===== src/rtl/crossbar_out_port_ctrl_pkg.sv =====
// Shared crossbar definitions: FSM encodings, grant timeout and a one-hot helper.
package crossbar_out_port_ctrl_pkg;

    typedef enum logic [1:0] {
        ST_IDLE     = 2'd0,
        ST_REQ      = 2'd1,
        ST_WAIT_GNT = 2'd2,
        ST_XFER     = 2'd3
    } xbar_state_e;

    // Cycles spent in WAIT_GNT before the request is abandoned (fits the 4-bit counter).
    localparam int P_GNT_TIMEOUT = 15;

    // Widest vector the one-hot helper accepts; callers zero-extend to this width.
    localparam int ONEHOT_MAX_W = 32;

    // True when exactly one bit of vec is set.
    function automatic logic is_onehot(input logic [ONEHOT_MAX_W-1:0] vec);
        logic [ONEHOT_MAX_W-1:0] one;
        one = {{(ONEHOT_MAX_W-1){1'b0}}, 1'b1};
        return (vec != '0) && ((vec & (vec - one)) == '0);
    endfunction

endpackage


===== src/rtl/crossbar_out_reg_slice.sv =====
// Single-entry valid/ready output register carrying data, keep and last.
module crossbar_out_reg_slice #(
    parameter int P_DATA_WIDTH = 64,
    parameter int P_KEEP_WIDTH = P_DATA_WIDTH / 8
) (
    input  logic                    i_clk,
    input  logic                    i_rst,
    input  logic                    i_load,
    input  logic [P_DATA_WIDTH-1:0] i_data,
    input  logic [P_KEEP_WIDTH-1:0] i_keep,
    input  logic                    i_last,
    input  logic                    i_ready,
    output logic                    o_valid,
    output logic [P_DATA_WIDTH-1:0] o_data,
    output logic [P_KEEP_WIDTH-1:0] o_keep,
    output logic                    o_last
);

    logic                    valid_q, valid_d;
    logic [P_DATA_WIDTH-1:0] data_q,  data_d;
    logic [P_KEEP_WIDTH-1:0] keep_q,  keep_d;
    logic                    last_q,  last_d;

    // Load wins over drain; the payload only changes on a load so it holds under stall.
    always_comb begin
        valid_d = valid_q;
        data_d  = data_q;
        keep_d  = keep_q;
        last_d  = last_q;
        if (i_load) begin
            valid_d = 1'b1;
            data_d  = i_data;
            keep_d  = i_keep;
            last_d  = i_last;
        end else if (i_ready) begin
            valid_d = 1'b0;
        end
    end

    // Output register; reset drops any held beat.
    always_ff @(posedge i_clk or posedge i_rst) begin
        if (i_rst) begin
            valid_q <= 1'b0;
            data_q  <= '0;
            keep_q  <= '0;
            last_q  <= 1'b0;
        end else begin
            valid_q <= valid_d;
            data_q  <= data_d;
            keep_q  <= keep_d;
            last_q  <= last_d;
        end
    end

    assign o_valid = valid_q;
    assign o_data  = data_q;
    assign o_keep  = keep_q;
    assign o_last  = last_q;

endmodule


===== src/rtl/crossbar_out_port_ctrl.sv =====
// Output-port controller: snapshots requesting channels, arbitrates once per
// packet, then streams the granted channel through a registered output stage.
module crossbar_out_port_ctrl
    import crossbar_out_port_ctrl_pkg::*;
#(
    parameter int P_CHANNEL_NUM = 4,
    parameter int P_DATA_WIDTH  = 64,
    parameter int P_KEEP_WIDTH  = P_DATA_WIDTH / 8
) (
    input  logic                                  i_clk,
    input  logic                                  i_rst,
    input  logic [P_CHANNEL_NUM-1:0]              i_ch_valid,
    input  logic [P_CHANNEL_NUM*P_DATA_WIDTH-1:0] i_ch_data,
    input  logic [P_CHANNEL_NUM*P_KEEP_WIDTH-1:0] i_ch_keep,
    input  logic [P_CHANNEL_NUM-1:0]              i_ch_last,
    output logic [P_CHANNEL_NUM-1:0]              o_ch_ready,
    output logic [P_CHANNEL_NUM-1:0]              o_arb_req,
    output logic                                  o_arb_req_valid,
    input  logic [P_CHANNEL_NUM-1:0]              i_arb_grant,
    input  logic                                  i_arb_grant_valid,
    output logic                                  o_arb_reset_priority,
    input  logic                                  i_prio_clr,
    output logic                                  o_out_valid,
    output logic [P_DATA_WIDTH-1:0]               o_out_data,
    output logic [P_KEEP_WIDTH-1:0]               o_out_keep,
    output logic                                  o_out_last,
    input  logic                                  i_out_ready,
    output logic                                  o_busy,
    output logic                                  o_err_gnt
);

    xbar_state_e              state_q, state_d;
    logic [P_CHANNEL_NUM-1:0] req_q,   req_d;
    logic [P_CHANNEL_NUM-1:0] sel_q,   sel_d;
    logic [3:0]               cnt_q,   cnt_d;
    logic                     prio_q;

    logic                     grant_good;
    logic                     timeout_hit;
    logic                     slot_free;
    logic [P_CHANNEL_NUM-1:0] ch_ready;
    logic                     accept;
    logic [P_DATA_WIDTH-1:0]  mux_data;
    logic [P_KEEP_WIDTH-1:0]  mux_keep;
    logic                     mux_last;

    logic [P_DATA_WIDTH-1:0]  ch_data_masked [P_CHANNEL_NUM];
    logic [P_KEEP_WIDTH-1:0]  ch_keep_masked [P_CHANNEL_NUM];

    // A grant is usable only if it names exactly one channel we actually asked for.
    assign grant_good  = is_onehot(ONEHOT_MAX_W'(i_arb_grant)) &&
                         ((i_arb_grant & req_q) == i_arb_grant);
    assign timeout_hit = (cnt_q == 4'(P_GNT_TIMEOUT));
    assign slot_free   = !o_out_valid || i_out_ready;
    assign accept      = |(i_ch_valid & ch_ready);

    // Per-channel masking by the one-hot selection, OR-reduced below.
    generate
        for (genvar gi = 0; gi < P_CHANNEL_NUM; gi++) begin : g_mux
            assign ch_data_masked[gi] = sel_q[gi] ? i_ch_data[gi*P_DATA_WIDTH +: P_DATA_WIDTH] : '0;
            assign ch_keep_masked[gi] = sel_q[gi] ? i_ch_keep[gi*P_KEEP_WIDTH +: P_KEEP_WIDTH] : '0;
        end
    endgenerate

    // One-hot AND-OR mux of the selected channel's payload.
    always_comb begin
        mux_data = '0;
        mux_keep = '0;
        for (int k = 0; k < P_CHANNEL_NUM; k++) begin
            mux_data = mux_data | ch_data_masked[k];
            mux_keep = mux_keep | ch_keep_masked[k];
        end
    end
    assign mux_last = |(i_ch_last & sel_q);

    // FSM state register with the request snapshot, selection and grant timer.
    always_ff @(posedge i_clk or posedge i_rst) begin
        if (i_rst) begin
            state_q <= ST_IDLE;
            req_q   <= '0;
            sel_q   <= '0;
            cnt_q   <= '0;
        end else begin
            state_q <= state_d;
            req_q   <= req_d;
            sel_q   <= sel_d;
            cnt_q   <= cnt_d;
        end
    end

    // Next-state logic; a grant arriving together with the timeout still wins.
    always_comb begin
        state_d = state_q;
        req_d   = req_q;
        sel_d   = sel_q;
        cnt_d   = '0;
        unique case (state_q)
            ST_IDLE: begin
                if (|i_ch_valid) begin
                    req_d   = i_ch_valid;
                    state_d = ST_REQ;
                end
            end
            ST_REQ: begin
                state_d = ST_WAIT_GNT;
            end
            ST_WAIT_GNT: begin
                cnt_d = cnt_q + 4'd1;
                if (i_arb_grant_valid) begin
                    if (grant_good) begin
                        sel_d   = i_arb_grant;
                        state_d = ST_XFER;
                    end else begin
                        state_d = ST_IDLE;
                    end
                end else if (timeout_hit) begin
                    state_d = ST_IDLE;
                end
            end
            ST_XFER: begin
                if (accept && mux_last) begin
                    state_d = ST_IDLE;
                end
            end
            default: state_d = ST_IDLE;
        endcase
    end

    // Moore/Mealy outputs decoded from the current state.
    always_comb begin
        o_arb_req       = '0;
        o_arb_req_valid = 1'b0;
        ch_ready        = '0;
        o_err_gnt       = 1'b0;
        o_busy          = (state_q != ST_IDLE);
        unique case (state_q)
            ST_REQ: begin
                o_arb_req       = req_q;
                o_arb_req_valid = 1'b1;
            end
            ST_WAIT_GNT: begin
                o_arb_req = req_q;
                o_err_gnt = i_arb_grant_valid ? !grant_good : timeout_hit;
            end
            ST_XFER: begin
                ch_ready = slot_free ? sel_q : '0;
            end
            default: ;
        endcase
    end
    assign o_ch_ready = ch_ready;

    // Priority-clear request to the arbiter, delayed one cycle.
    always_ff @(posedge i_clk or posedge i_rst) begin
        if (i_rst) begin
            prio_q <= 1'b0;
        end else begin
            prio_q <= i_prio_clr;
        end
    end
    assign o_arb_reset_priority = prio_q;

    crossbar_out_reg_slice #(
        .P_DATA_WIDTH (P_DATA_WIDTH),
        .P_KEEP_WIDTH (P_KEEP_WIDTH)
    ) u_out_slice (
        .i_clk   (i_clk),
        .i_rst   (i_rst),
        .i_load  (accept),
        .i_data  (mux_data),
        .i_keep  (mux_keep),
        .i_last  (mux_last),
        .i_ready (i_out_ready),
        .o_valid (o_out_valid),
        .o_data  (o_out_data),
        .o_keep  (o_out_keep),
        .o_last  (o_out_last)
    );

endmodule


===== config.mk =====
export PLATFORM = ihp-sg13g2
export DESIGN_NAME = crossbar_out_port_ctrl
export DESIGN_NICKNAME = d
export VERILOG_FILES = /design/src/rtl/crossbar_out_port_ctrl_pkg.sv /design/src/rtl/crossbar_out_reg_slice.sv /design/src/rtl/crossbar_out_port_ctrl.sv
export SDC_FILE = /design/constraint.sdc
export NUM_CORES = 1
export LEC_CHECK = 0
export BUFFER_PORTS_ARGS = -buffer_cell sg13g2_buf_2
export CAP_MARGIN = 25
export CORE_MARGIN = 20
export CORE_UTILIZATION = 44
export DETAILED_ROUTE_END_ITERATION = 8
export GPL_ROUTABILITY_DRIVEN = 0
export MAX_ROUTING_LAYER = Metal4
export PLACE_DENSITY = 0.86
export SLEW_MARGIN = 20
export SYNTH_ARGS = -nofsm -noshare
export SYNTH_HDL_FRONTEND = slang
export SYNTH_HIERARCHICAL = 1
export SYNTH_SLANG_ARGS = --single-unit

===== constraint.sdc =====
create_clock -name i_clk -period 1.82 [get_ports i_clk]
set_input_delay 0.091 -clock i_clk [delete_from_list [all_inputs] [get_ports i_clk]]
set_output_delay 0.091 -clock i_clk [all_outputs]
set_load 0.1 [all_outputs]

======== Word-level counts from Yosys, hierarchy flattened ========
Index checks and enable logic that the tools add are counted.
operators by class
  add/sub/neg operators ................... 2
  equal/unequal tests ..................... 8
  muxes and demuxes ....................... 23
  bitwise logic cells ..................... 10
  reductions and logical operators ........ 18
operator list
  cell                                                                 count
  64-bit 2-to-1 mux                                                    4
  64-bit OR                                                            3
  4-bit by 32-bit bitwise AND with 32-bit output                       1
  32-bit logical NOT                                                   1
  8-bit 2-to-1 mux                                                     4
  8-bit OR                                                             3
  4-bit 2-to-1 mux                                                     4
  4-bit bitwise AND                                                    3
  4-bit OR reduction                                                   3
  2-bit 2-to-1 mux                                                     5
  2-bit one-hot mux with 4 select lines                                1
  3-bit AND reduction                                                  2
  1-bit 2-to-1 mux                                                     5
  4-bit by 1-bit subtractor with 5-bit output (second input constant)  1
  4-bit by 1-bit adder with 4-bit output (second input constant)       1
  2-bit == test (second input constant)                                2
  4-bit == test                                                        1
  4-bit == test (second input constant)                                1
  2-bit != test (second input constant)                                2
  2-bit nonzero test                                                   2
  4-bit nonzero test                                                   1
  1-bit logical AND                                                    3
  3-bit != test (second input constant)                                1
  2-bit by 1-bit == test with 1-bit output (second input constant)     1
  5 further kinds                                                      6
word-level totals
  register bits after elaboration ......... 89

======== Depth between registers and ports, before layout ========
Gate-level depths: netlist of run 1.
  depth in word-level cells ............... 9
  gate-level depth with buffers ........... 5
  depth with buffers taken out ............ 4

======== Modules after synthesis ========
The synthesis of run 1 kept the hierarchy.
modules (own cells, without submodules)
  module                  instances  cells each  area each (µm²)  seq. area each (µm²)
  crossbar_out_reg_slice  1          158         5305.3           3625.2
  crossbar_out_port_ctrl  1          328         3775.5           734.8

======== Worst setup path after synthesis of run 1 ========
OpenSTA, ideal clock, no wires.
  path type ............................... flip-flop to flip-flop
  start point ............................. register u_out_slice.valid_q, in the netlist u_out_slice/o_valid
  end point ............................... register u_out_slice.data_q[0], in the netlist u_out_slice/o_data[0]
  setup time .............................. 0.126 ns
  data arrival time ....................... 1.225 ns
  path slack .............................. 0.469 ns
  stages on the path, launching flop included .. 5
  path buffers ............................ 2
  clock period less this slack ............ 1.351 ns
  cell sequence ........................... dfrbpq_1 > a221oi_1 > buf_16 > buf_16 > mux2_1
on the way
  longest elaborated chain between the ends .. 6
RTL lines
  item                      RTL line                       RTL
  start: declaration        crossbar_out_reg_slice.sv:19   logic valid_q, valid_d;
  start signal: assignment  crossbar_out_reg_slice.sv:48   valid_q <= valid_d;
  1-bit logical NOT         crossbar_out_port_ctrl.sv:54   assign slot_free = !o_out_valid || i_out_ready;
  1-bit logical OR          crossbar_out_port_ctrl.sv:54
  4-bit 2-to-1 mux          crossbar_out_port_ctrl.sv:146  ch_ready = slot_free ? sel_q : '0;
  4-bit 2-to-1 mux          crossbar_out_port_ctrl.sv:136  unique case (state_q)
  4-bit bitwise AND         crossbar_out_port_ctrl.sv:55   assign accept = |(i_ch_valid & ch_ready);
  4-bit OR reduction        crossbar_out_port_ctrl.sv:55
  via accept                crossbar_out_port_ctrl.sv:42   logic accept;
  end signal: assignment    crossbar_out_reg_slice.sv:49   data_q <= data_d;
  end: declaration          crossbar_out_reg_slice.sv:20   logic [P_DATA_WIDTH-1:0] data_q, data_d;
The timed path passes the listed nets, and every way through them passes these cells.
A chain may end at the register's enable or synchronous reset.

======== Worst setup path in the final report of run 1 ========
  start point ............................. register sel_q[1]
  end point ............................... output port o_ch_ready[1]
on the way
  longest elaborated chain between the ends .. 2
RTL lines
  item                      RTL line                       RTL
  start: declaration        crossbar_out_port_ctrl.sv:34   logic [P_CHANNEL_NUM-1:0] sel_q, sel_d;
  start signal: assignment  crossbar_out_port_ctrl.sv:86   sel_q <= sel_d;
  4-bit 2-to-1 mux          crossbar_out_port_ctrl.sv:146
  4-bit 2-to-1 mux          crossbar_out_port_ctrl.sv:136
  end: declaration          crossbar_out_port_ctrl.sv:16   output logic [P_CHANNEL_NUM-1:0] o_ch_ready,
Every way passes these cells.

==> flow_summary.json, run 1 <==
{
  "synthFlopType": "dfrbpq_1",
  "irDropWorstVdd_v": 0.0206,
  "numClockSinks": 89,
  "fin_cells": 937,
  "drive_gt1_share_pct": 44.6,
  "p_switching_w": 0.00597,
  "crit_path_frequent_cell": "buf_1",
  "synthesis.nets": 791,
  "setup_tns_ps": 0,
  "ant_nets": 0,
  "synth-seq-cells": 89,
  "p_seq_share_pct": 32.7,
  "tightest_slew_ps": 303,
  "hold_path_depth": 2,
  "status": "finished, violations left",
  "crit_start": "sel_q[1]",
  "rr_startpoint": "sel_q[2]",
  "clk_latency_ps": 290,
  "period_needed_ps": 1340,
  "drv_fanout": 1,
  "antenna_cells": 0,
  "slew-limit-headroom_pct": 87.9,
  "area_growth_pct": 48.3,
  "grt_usage_pct": 16.2,
  "synth_area_leader_cell": "dfrbpq_1",
  "reg2reg_to": "u_out_slice/o_data[43]",
  "die_w_um": 184,
  "cp.arrival_ps": 1250,
  "drtPass1Iterations": 5,
  "crit_chain": "buf_1 -> buf_1 -> and2_1 -> buf_2",
  "post_dp_cell_area_um2": 12600,
  "ys_warn_count": 4,
  "wl_metal3_um": 13900,
  "syn_inst": 486,
  "slowest_delay_ps": 260,
  "power.density_nw_per_um2": 990,
  "cts_buffer_depth": 2,
  "grt_pass1_wl_um": 43500,
  "tap_cells": 0,
  "post-route-util_pct": 67.1,
  "fin_crit_sh_pct": 73.8,
  "routedWlPerCell_um": 32.2,
  "fin_nets": 1237,
  "hold_start": "i_ch_valid[1]",
  "yosys-top-cells-count": "a22oi_1 (150), dfrbpq_1 (89), mux2_1 (81), nand2_1 (77), buf_1 (32)",
  "antenna_found_initial": 0,
  "hpwl_um": 26200,
  "worstSetupPathType": "flip-flop to output pin",
  "ys_seq_area_share_pct": 48.0,
  "min_to": "req_q[1]",
  "ios": 391,
  "p_leak_nw": 532,
  "syn_area_um2": 9090,
  "cap_violations": 0,
  "vias": 5519,
  "cts-buffers-inserted": 17,
  "required_ps": 1730,
  "fin_skew_ps": 4.60,
  "syn_area_per_cell_um2": 18.7,
  "synth_cell_types": 25,
  "worstHoldPathType": "input pin to flip-flop",
  "gr-total-overflow": 0,
  "crit_slowest_cell": "dfrbpq_1",
  "multi_input_area_um2": 4120,
  "row_count": 37,
  "slew_viol_final": 0,
  "portBuffers": 390,
  "rsz0062_at_grt": "false",
  "cp_max_fo": 8,
  "core_um2": 20100,
  "hold_viol_final": 0,
  "place_inst": 910,
  "seqCellArea_um2": 4360,
  "max_freq_mhz": 744,
  "wl_metal2_um": 15100,
  "drt-initial-drc-count": 327,
  "postRouteWirelength_um": 30200,
  "path_clk_slew_ps": 30,
  "dr_wl_metal4_um": 1160,
  "post-synth-top-count-cell": "a22oi_1",
  "synth_top_area_share_pct": 48.0,
  "finalSetupViolCount": 0,
  "yosys-top-cells-area": "dfrbpq_1 (48%), a22oi_1 (18%), mux2_1 (16%)",
  "die_height_um": 184,
  "start_util_pct": 45.3,
  "end_kind": "output pin",
  "fp.dieArea_um2": 33700,
  "fillers": 951,
  "cts_tree": "built",
  "r2r_slack_ps": 520,
  "p_comb_share_pct": 52.9,
  "power_frac_clock_pct": 14.4,
  "htree_num_levels": 4,
  "rr_worst_depth": 7,
  "viasPerCell": 5.89,
  "swShare_pct": 44.8,
  "drcViolationCount": 0,
  "grt_pass1_vias": 5831,
  "grt_max_degree": 17,
  "internal-power_w": 0.00737,
  "cts-root-buf": "buf_8",
  "crit_path_start_kind": "flip-flop",
  "hold_slack_ps": 21.7,
  "cts_setup_buffers": 0,
  "violations": "max-fanout violations",
  "postLayoutCellArea_um2": 13500
}
worst max path at each step:
stage / to / slack (ps) / cells past startpoint
finish: o_ch_ready[1] / 480 / 4
CTS: o_ch_ready[1] / 450 / 4
global placement: u_out_slice/o_data[49] / 550 / 6
detailed placement: u_out_slice/o_data[60] / 520 / 5
global route: u_out_slice/o_data[45] / 370 / 7
floorplan: u_out_slice/o_data[0] / 230 / 1
flip-flops by register name, indices dropped and copies added (netlist names):
| name | count |
|---|---|
| u_out_slice/o_keep | 8 |
| u_out_slice/o_last | 1 |
| state_q | 2 |
| u_out_slice/o_valid | 1 |
| u_out_slice/o_data | 64 |
| req_q | 4 |
| sel_q | 4 |
| o_arb_reset_priority | 1 |
| cnt_q | 4 |
cell families after synthesis:
family          count (synthesis)  synth area share, %
simple gates                  106                 9.37
flops                          89                 48.0
buf+inv                        46                 6.67
compound gates                160                 19.1
xor+xnor                        4                0.639
mux                            81                 16.2
cell type report:
cell class              count  share of cell area (%)
clock buffers              17                    5.56
clock inverters             7                   0.283
inverters                   5                   0.202
multi-input cells         351                    30.6
flip-flops and latches     89                    32.4
repair buffers            468                    31.0
critical path: cells and delay by family (launching register included):
| family | cells | cell delay [ps] |
|---|---|---|
| AND/OR/NAND/NOR | 1 | 110 |
| buffers and inverters | 3 | 600 |
| flip-flops | 1 | 260 |
timing repair:
action | in CTS | in global routing
hold endpoints to repair | 3 | 0
gates resized for setup | 0 | 0
hold buffers | 3 | 0
cell usage in the layout (no fill, tap or decap), drive strengths merged, types with 2 or more instances in the layout:
cell	n
a21o	2
nor2b	2
nor2	8
a221oi	2
mux2	81
buf	482
a22oi	150
nor4	3
dfrbpq	89
dlygate4sd3	3
inv	12
o21ai	4
xor2	3
nand3b	2
nand2	77
and2	9
a21oi	2
power groups by stage:
stage	registers [W]	clock network (W)	logic [W]
floorplan	0.00704	0	0.00286
global placement	0.00437	0	0.00696
detailed placement	0.00439	0	0.00703
CTS	0.00437	0.00195	0.00705
global route	0.00445	0.00203	0.00742
finish	0.00436	0.00192	0.00705
layer usage:
layer   up-vias  GRT usage, %  share of wire, %
Metal1     2818             -                 -
Metal2     2478          28.7                50
Metal3      223          18.9                46
Metal4        0         0.228               3.9
Metal5        -             -                 0
per-stage QoR:
step           worst slack, ps  total power [W]
5_1_grt                    366           0.0139
4_1_cts                    445           0.0134
2_1_floorplan              233          0.00991
6_report                   476           0.0133
3_3_place_gp               553           0.0113
3_5_place_dp               522           0.0114
Note: power is estimated with default switching activity, not from simulation.
==> inputs of run 2 (changes only) <==
Clock period 1.82 ns to 1.3 ns, I/O delays scaled along.
==> flow_summary.json, run 2 (synthesized netlist as in run 1, its figures left out) <==
{
  "status": "finished, violations left",
  "violations": "max-fanout violations",
  "clk_latency_ps": 290,
  "hold_viol_final": 0,
  "worstSetupPathType": "flip-flop to output pin",
  "numClockSinks": 89,
  "cp.arrival_ps": 1160,
  "internal-power_w": 0.0104,
  "p_leak_nw": 522,
  "cp_max_fo": 8,
  "antenna_cells": 0,
  "vias": 5639,
  "fp.dieArea_um2": 33700,
  "swShare_pct": 44.9,
  "cts-buffers-inserted": 17,
  "mostFrequentLayoutCell": "buf_2",
  "p_seq_share_pct": 32.3,
  "grt_pass1_wl_um": 43800,
  "fin_crit_sh_pct": 93.9,
  "slew-limit-headroom_pct": 86.9,
  "cts_buffer_depth": 2,
  "postLayoutCellArea_um2": 13600,
  "portBuffers": 390,
  "slew_viol_final": 0,
  "p_switching_w": 0.00846,
  "cts-root-buf": "buf_8",
  "fin_nets": 1244,
  "period_needed_ps": 1220,
  "max_freq_mhz": 820,
  "htree_num_levels": 4,
  "grt_usage_pct": 16.5,
  "drt-initial-drc-count": 395,
  "place_inst": 914,
  "layout_common_cells": "buf_2 (403), a22oi_1 (150), dfrbpq_1 (88)",
  "antenna_found_initial": 0,
  "area_growth_pct": 49.6,
  "power.density_nw_per_um2": 1390,
  "wl_metal2_um": 15100,
  "gr-total-overflow": 0,
  "ios": 391,
  "finalSetupViolCount": 0,
  "required_ps": 1240,
  "p_comb_share_pct": 53.5,
  "crit_path_start_kind": "flip-flop",
  "post_dp_cell_area_um2": 12700,
  "cts_tree": "built",
  "core_um2": 20100,
  "ant_nets": 0,
  "row_count": 37,
  "irDropWorstVdd_v": 0.0253,
  "drcViolationCount": 0,
  "rsz0062_at_grt": "true",
  "cap_violations": 0,
  "die_height_um": 184,
  "largest_reg_flops": 64,
  "fin_skew_ps": 3.92,
  "worstHoldPathType": "input pin to flip-flop",
  "dr_wl_metal4_um": 1660,
  "end_kind": "output pin",
  "power_frac_clock_pct": 14.2,
  "hpwl_um": 26400,
  "fin_cells": 944,
  "drive_gt1_share_pct": 45.8,
  "tightest_slew_ps": 330,
  "drtPass1Iterations": 4,
  "grt_pass1_vias": 5734,
  "setup_tns_ps": 0,
  "grt_max_degree": 17,
  "postRouteWirelength_um": 31000,
  "drv_fanout": 1,
  "path_clk_slew_ps": 30,
  "start_util_pct": 45.3,
  "die_w_um": 184,
  "viasPerCell": 5.97,
  "wl_metal3_um": 14300,
  "routedWlPerCell_um": 32.8,
  "tap_cells": 0
}
==> run 2: cell types whose count changed in the layout (fill, tap and decap cells not counted), sizes merged <==
cell	previous run	this run
buf	482	486
dlygate4sd3	3	6
==> run 2: power groups by stage <==
stage,Combinational [W],Sequential [W],Clock [W]
detailed placement,0.00997,0.00612,0
finish,0.0101,0.00609,0.00268
floorplan,0.00401,0.00986,0
CTS,0.0100,0.00610,0.00273
global route,0.0106,0.00621,0.00283
global placement,0.00987,0.00608,0
==> run 2: repair_timing <==
action | CTS | global route
hold endpoints to repair | 6 | 0
gates resized for setup | 0 | 7
endpoints found under the setup margin | 0 | 5
setup buffers | 0 | 0
hold buffers | 6 | 0
==> run 2: critical path: stages (launching register included) <==
cell	delay, ps
dfrbpq_1	190
buf_2	140
buf_1	200
and2_1	130
buf_2	210
==> run 2: layer usage <==
layer	vias up	global-route usage [%]	share of wire [%]
Metal1	2836	-	-
Metal2	2552	29.2	49
Metal3	251	19.2	46
Metal4	0	0.228	5.4
Metal5	-	-	0
==> run 2: final cells by class <==
type                    instances  area [um^2]
clock buffers                  17          749
clock inverters                 7         38.1
fillers                       951         6480
inverters                       5         29.0
multi-input cells             351         4130
flip-flops and latches         89         4360
repair buffers                475         4290
==> run 2: final timing paths <==
check / endpoint / cells past startpoint / start / slack (ps)
worst max-delay path: o_ch_ready[0] / 4 / sel_q[0] / 80
worst min-delay path: sel_q[0] / 2 / i_arb_grant[0] / 20
worst max register to register: u_out_slice/o_data[44] / 6 / state_q[1] / 80
worst min register to register: u_out_slice/o_data[47] / 1 / u_out_slice/o_data[47] / 310
max in group asynchronous: u_out_slice/o_keep[6] / 4 / i_rst / 830
min in group asynchronous: u_out_slice/o_data[22] / 2 / i_rst / 90
==> run 2: stage by stage <==
stage | power, W | utilization, % | hold WS, ps | worst slack [ps]
finish | 0.0189 | 67.7 | 22.8 | 79.9
detailed placement | 0.0161 | 63.2 | 160 | 112
global placement | 0.0159 | 63.2 | 157 | 131
CTS | 0.0188 | 67.6 | 2.02 | 32.8
floorplan | 0.0139 | - | 97.2 | 107
global route | 0.0196 | 67.7 | 2.24 | -4.10
==> inputs of run 3 (changes only) <==
Settings changed: GPL_TIMING_DRIVEN from default to 0, REMOVE_ABC_BUFFERS from default to 1.
==> flow_summary.json, run 3 (synthesized netlist as in run 1, its figures left out) <==
{
  "fin_crit_sh_pct": 98.4,
  "layout_setup_ws_ps": 20.8,
  "cts-buffers-inserted": 17,
  "p_switching_w": 0.00883,
  "cp_top_family": "simple AND/OR/NAND/NOR gates",
  "postLayoutCellArea_um2": 14200,
  "finalSetupViolCount": 0,
  "wl_metal3_um": 14800,
  "cts_buffer_depth": 2,
  "gr-total-overflow": 0,
  "wl_metal2_um": 16800,
  "path_buf_inv": 1,
  "antenna_cells": 0,
  "drtPass1Iterations": 5,
  "cts_tree": "built",
  "die_height_um": 184,
  "dr_wl_metal4_um": 1290,
  "cts-root-buf": "buf_8",
  "cap_violations": 0,
  "drive_gt1_share_pct": 47.3,
  "p_comb_share_pct": 55.7,
  "fillers": 915,
  "antenna_found_initial": 0,
  "layout_common_cells": "buf_2 (402), a22oi_1 (150), dfrbpq_1 (85)",
  "tap_cells": 0,
  "grt_pass1_wl_um": 46000,
  "drt-initial-drc-count": 457,
  "power.density_nw_per_um2": 1400,
  "slowest_delay_ps": 260,
  "p_leak_nw": 503,
  "grt_pass1_vias": 5900,
  "fp.dieArea_um2": 33700,
  "core_um2": 20100,
  "internal-power_w": 0.0111,
  "fin_total_pwr_w": 0.0199,
  "tightest_slew_ps": 309,
  "row_count": 37,
  "fin_nets": 1261,
  "rsz0062_at_grt": "true",
  "routedWlPerCell_um": 34.2,
  "p_seq_share_pct": 30.7,
  "clk_latency_ps": 290,
  "period_needed_ps": 1280,
  "hpwl_um": 27300,
  "cp.arrival_ps": 1210,
  "slew-limit-headroom_pct": 87.7,
  "crit_slowest_cell": "dfrbpq_1",
  "required_ps": 1240,
  "drcViolationCount": 0,
  "worstHoldPathType": "input pin to flip-flop",
  "fin_skew_ps": 11.7,
  "max_freq_mhz": 782,
  "start_util_pct": 45.3,
  "crit_chain": "nand2_1 -> a21oi_1 -> and2_1 -> buf_4",
  "setup_tns_ps": 0,
  "viasPerCell": 6.01,
  "status": "finished, violations left",
  "ant_nets": 0,
  "slew_viol_final": 0,
  "path_clk_slew_ps": 30,
  "htree_num_levels": 4,
  "swShare_pct": 44.4,
  "area_growth_pct": 56.2,
  "cp_max_fo": 6,
  "numClockSinks": 89,
  "postRouteWirelength_um": 32900,
  "worstSetupPathType": "flip-flop to output pin",
  "portBuffers": 390,
  "largest_reg_flops": 64,
  "grt_max_degree": 17,
  "vias": 5780,
  "post-route-util_pct": 70.7,
  "grt_usage_pct": 17.3,
  "irDropWorstVdd_v": 0.0296,
  "ios": 391,
  "post_dp_cell_area_um2": 12600,
  "violations": "max-fanout violations",
  "drv_fanout": 1,
  "die_w_um": 184,
  "end_kind": "output pin",
  "power_frac_clock_pct": 13.7,
  "mostFrequentLayoutCell": "buf_2",
  "hold_viol_final": 0,
  "place_ws_ps": -1030,
  "crit_path_start_kind": "flip-flop"
}
==> run 3: per-layer routing <==
layer	GRT usage (%)	up-vias	share of wire, %
Metal2	31.4	2707	51
Metal1	-	2869	-
Metal4	0.134	0	3.9
Metal3	19.7	204	45
Metal5	-	-	0
==> run 3: area by class of cell <==
type,instances,area [um^2],area share [%]
Clock buffer,17,749,5.28
Clock inverter,7,38.1,0.268
Inverter,5,27.2,0.192
Multi-Input combinational cell,351,4120,29.0
Sequential cell,89,4370,30.8
Timing Repair Buffer,492,4890,34.5
==> run 3: final timing paths <==
kind,slack [ps],endpoint,start,cells after the start
setup reg to reg,40,u_out_slice/o_data[26],sel_q[0],10
max in group asynchronous,490,u_out_slice/o_data[56],i_rst,5
hold / removal,10,sel_q[2],i_arb_grant[2],2
min in group asynchronous,180,u_out_slice/o_data[62],i_rst,3
setup / recovery,20,o_ch_ready[3],state_q[1],4
hold reg to reg,310,u_out_slice/o_data[30],u_out_slice/o_data[30],1
==> run 3: per-stage QoR <==
stage          cells  hold WS, ps
5_1_grt          961         3.81
3_5_place_dp     911          160
4_1_cts          946         3.71
2_1_floorplan    445         97.2
6_report         961         14.9
3_3_place_gp     835          157
==> run 3: power groups by stage <==
stage,registers [W],logic (W),clock network (W)
2_1_floorplan,0.0103,0.00359,0
3_3_place_gp,0.00678,0.00932,0
3_5_place_dp,0.00607,0.0101,0
4_1_cts,0.00609,0.0107,0.00275
5_1_grt,0.00620,0.0116,0.00285
6_report,0.00610,0.0111,0.00272
==> run 3: repair_timing <==
item,4_1_cts,5_1_grt
resized for setup,66,27
setup endpoints to repair,77,50
setup buffers,5,16
endpoints found under the hold margin,6,0
pin swaps,1,3
hold buffers,6,0
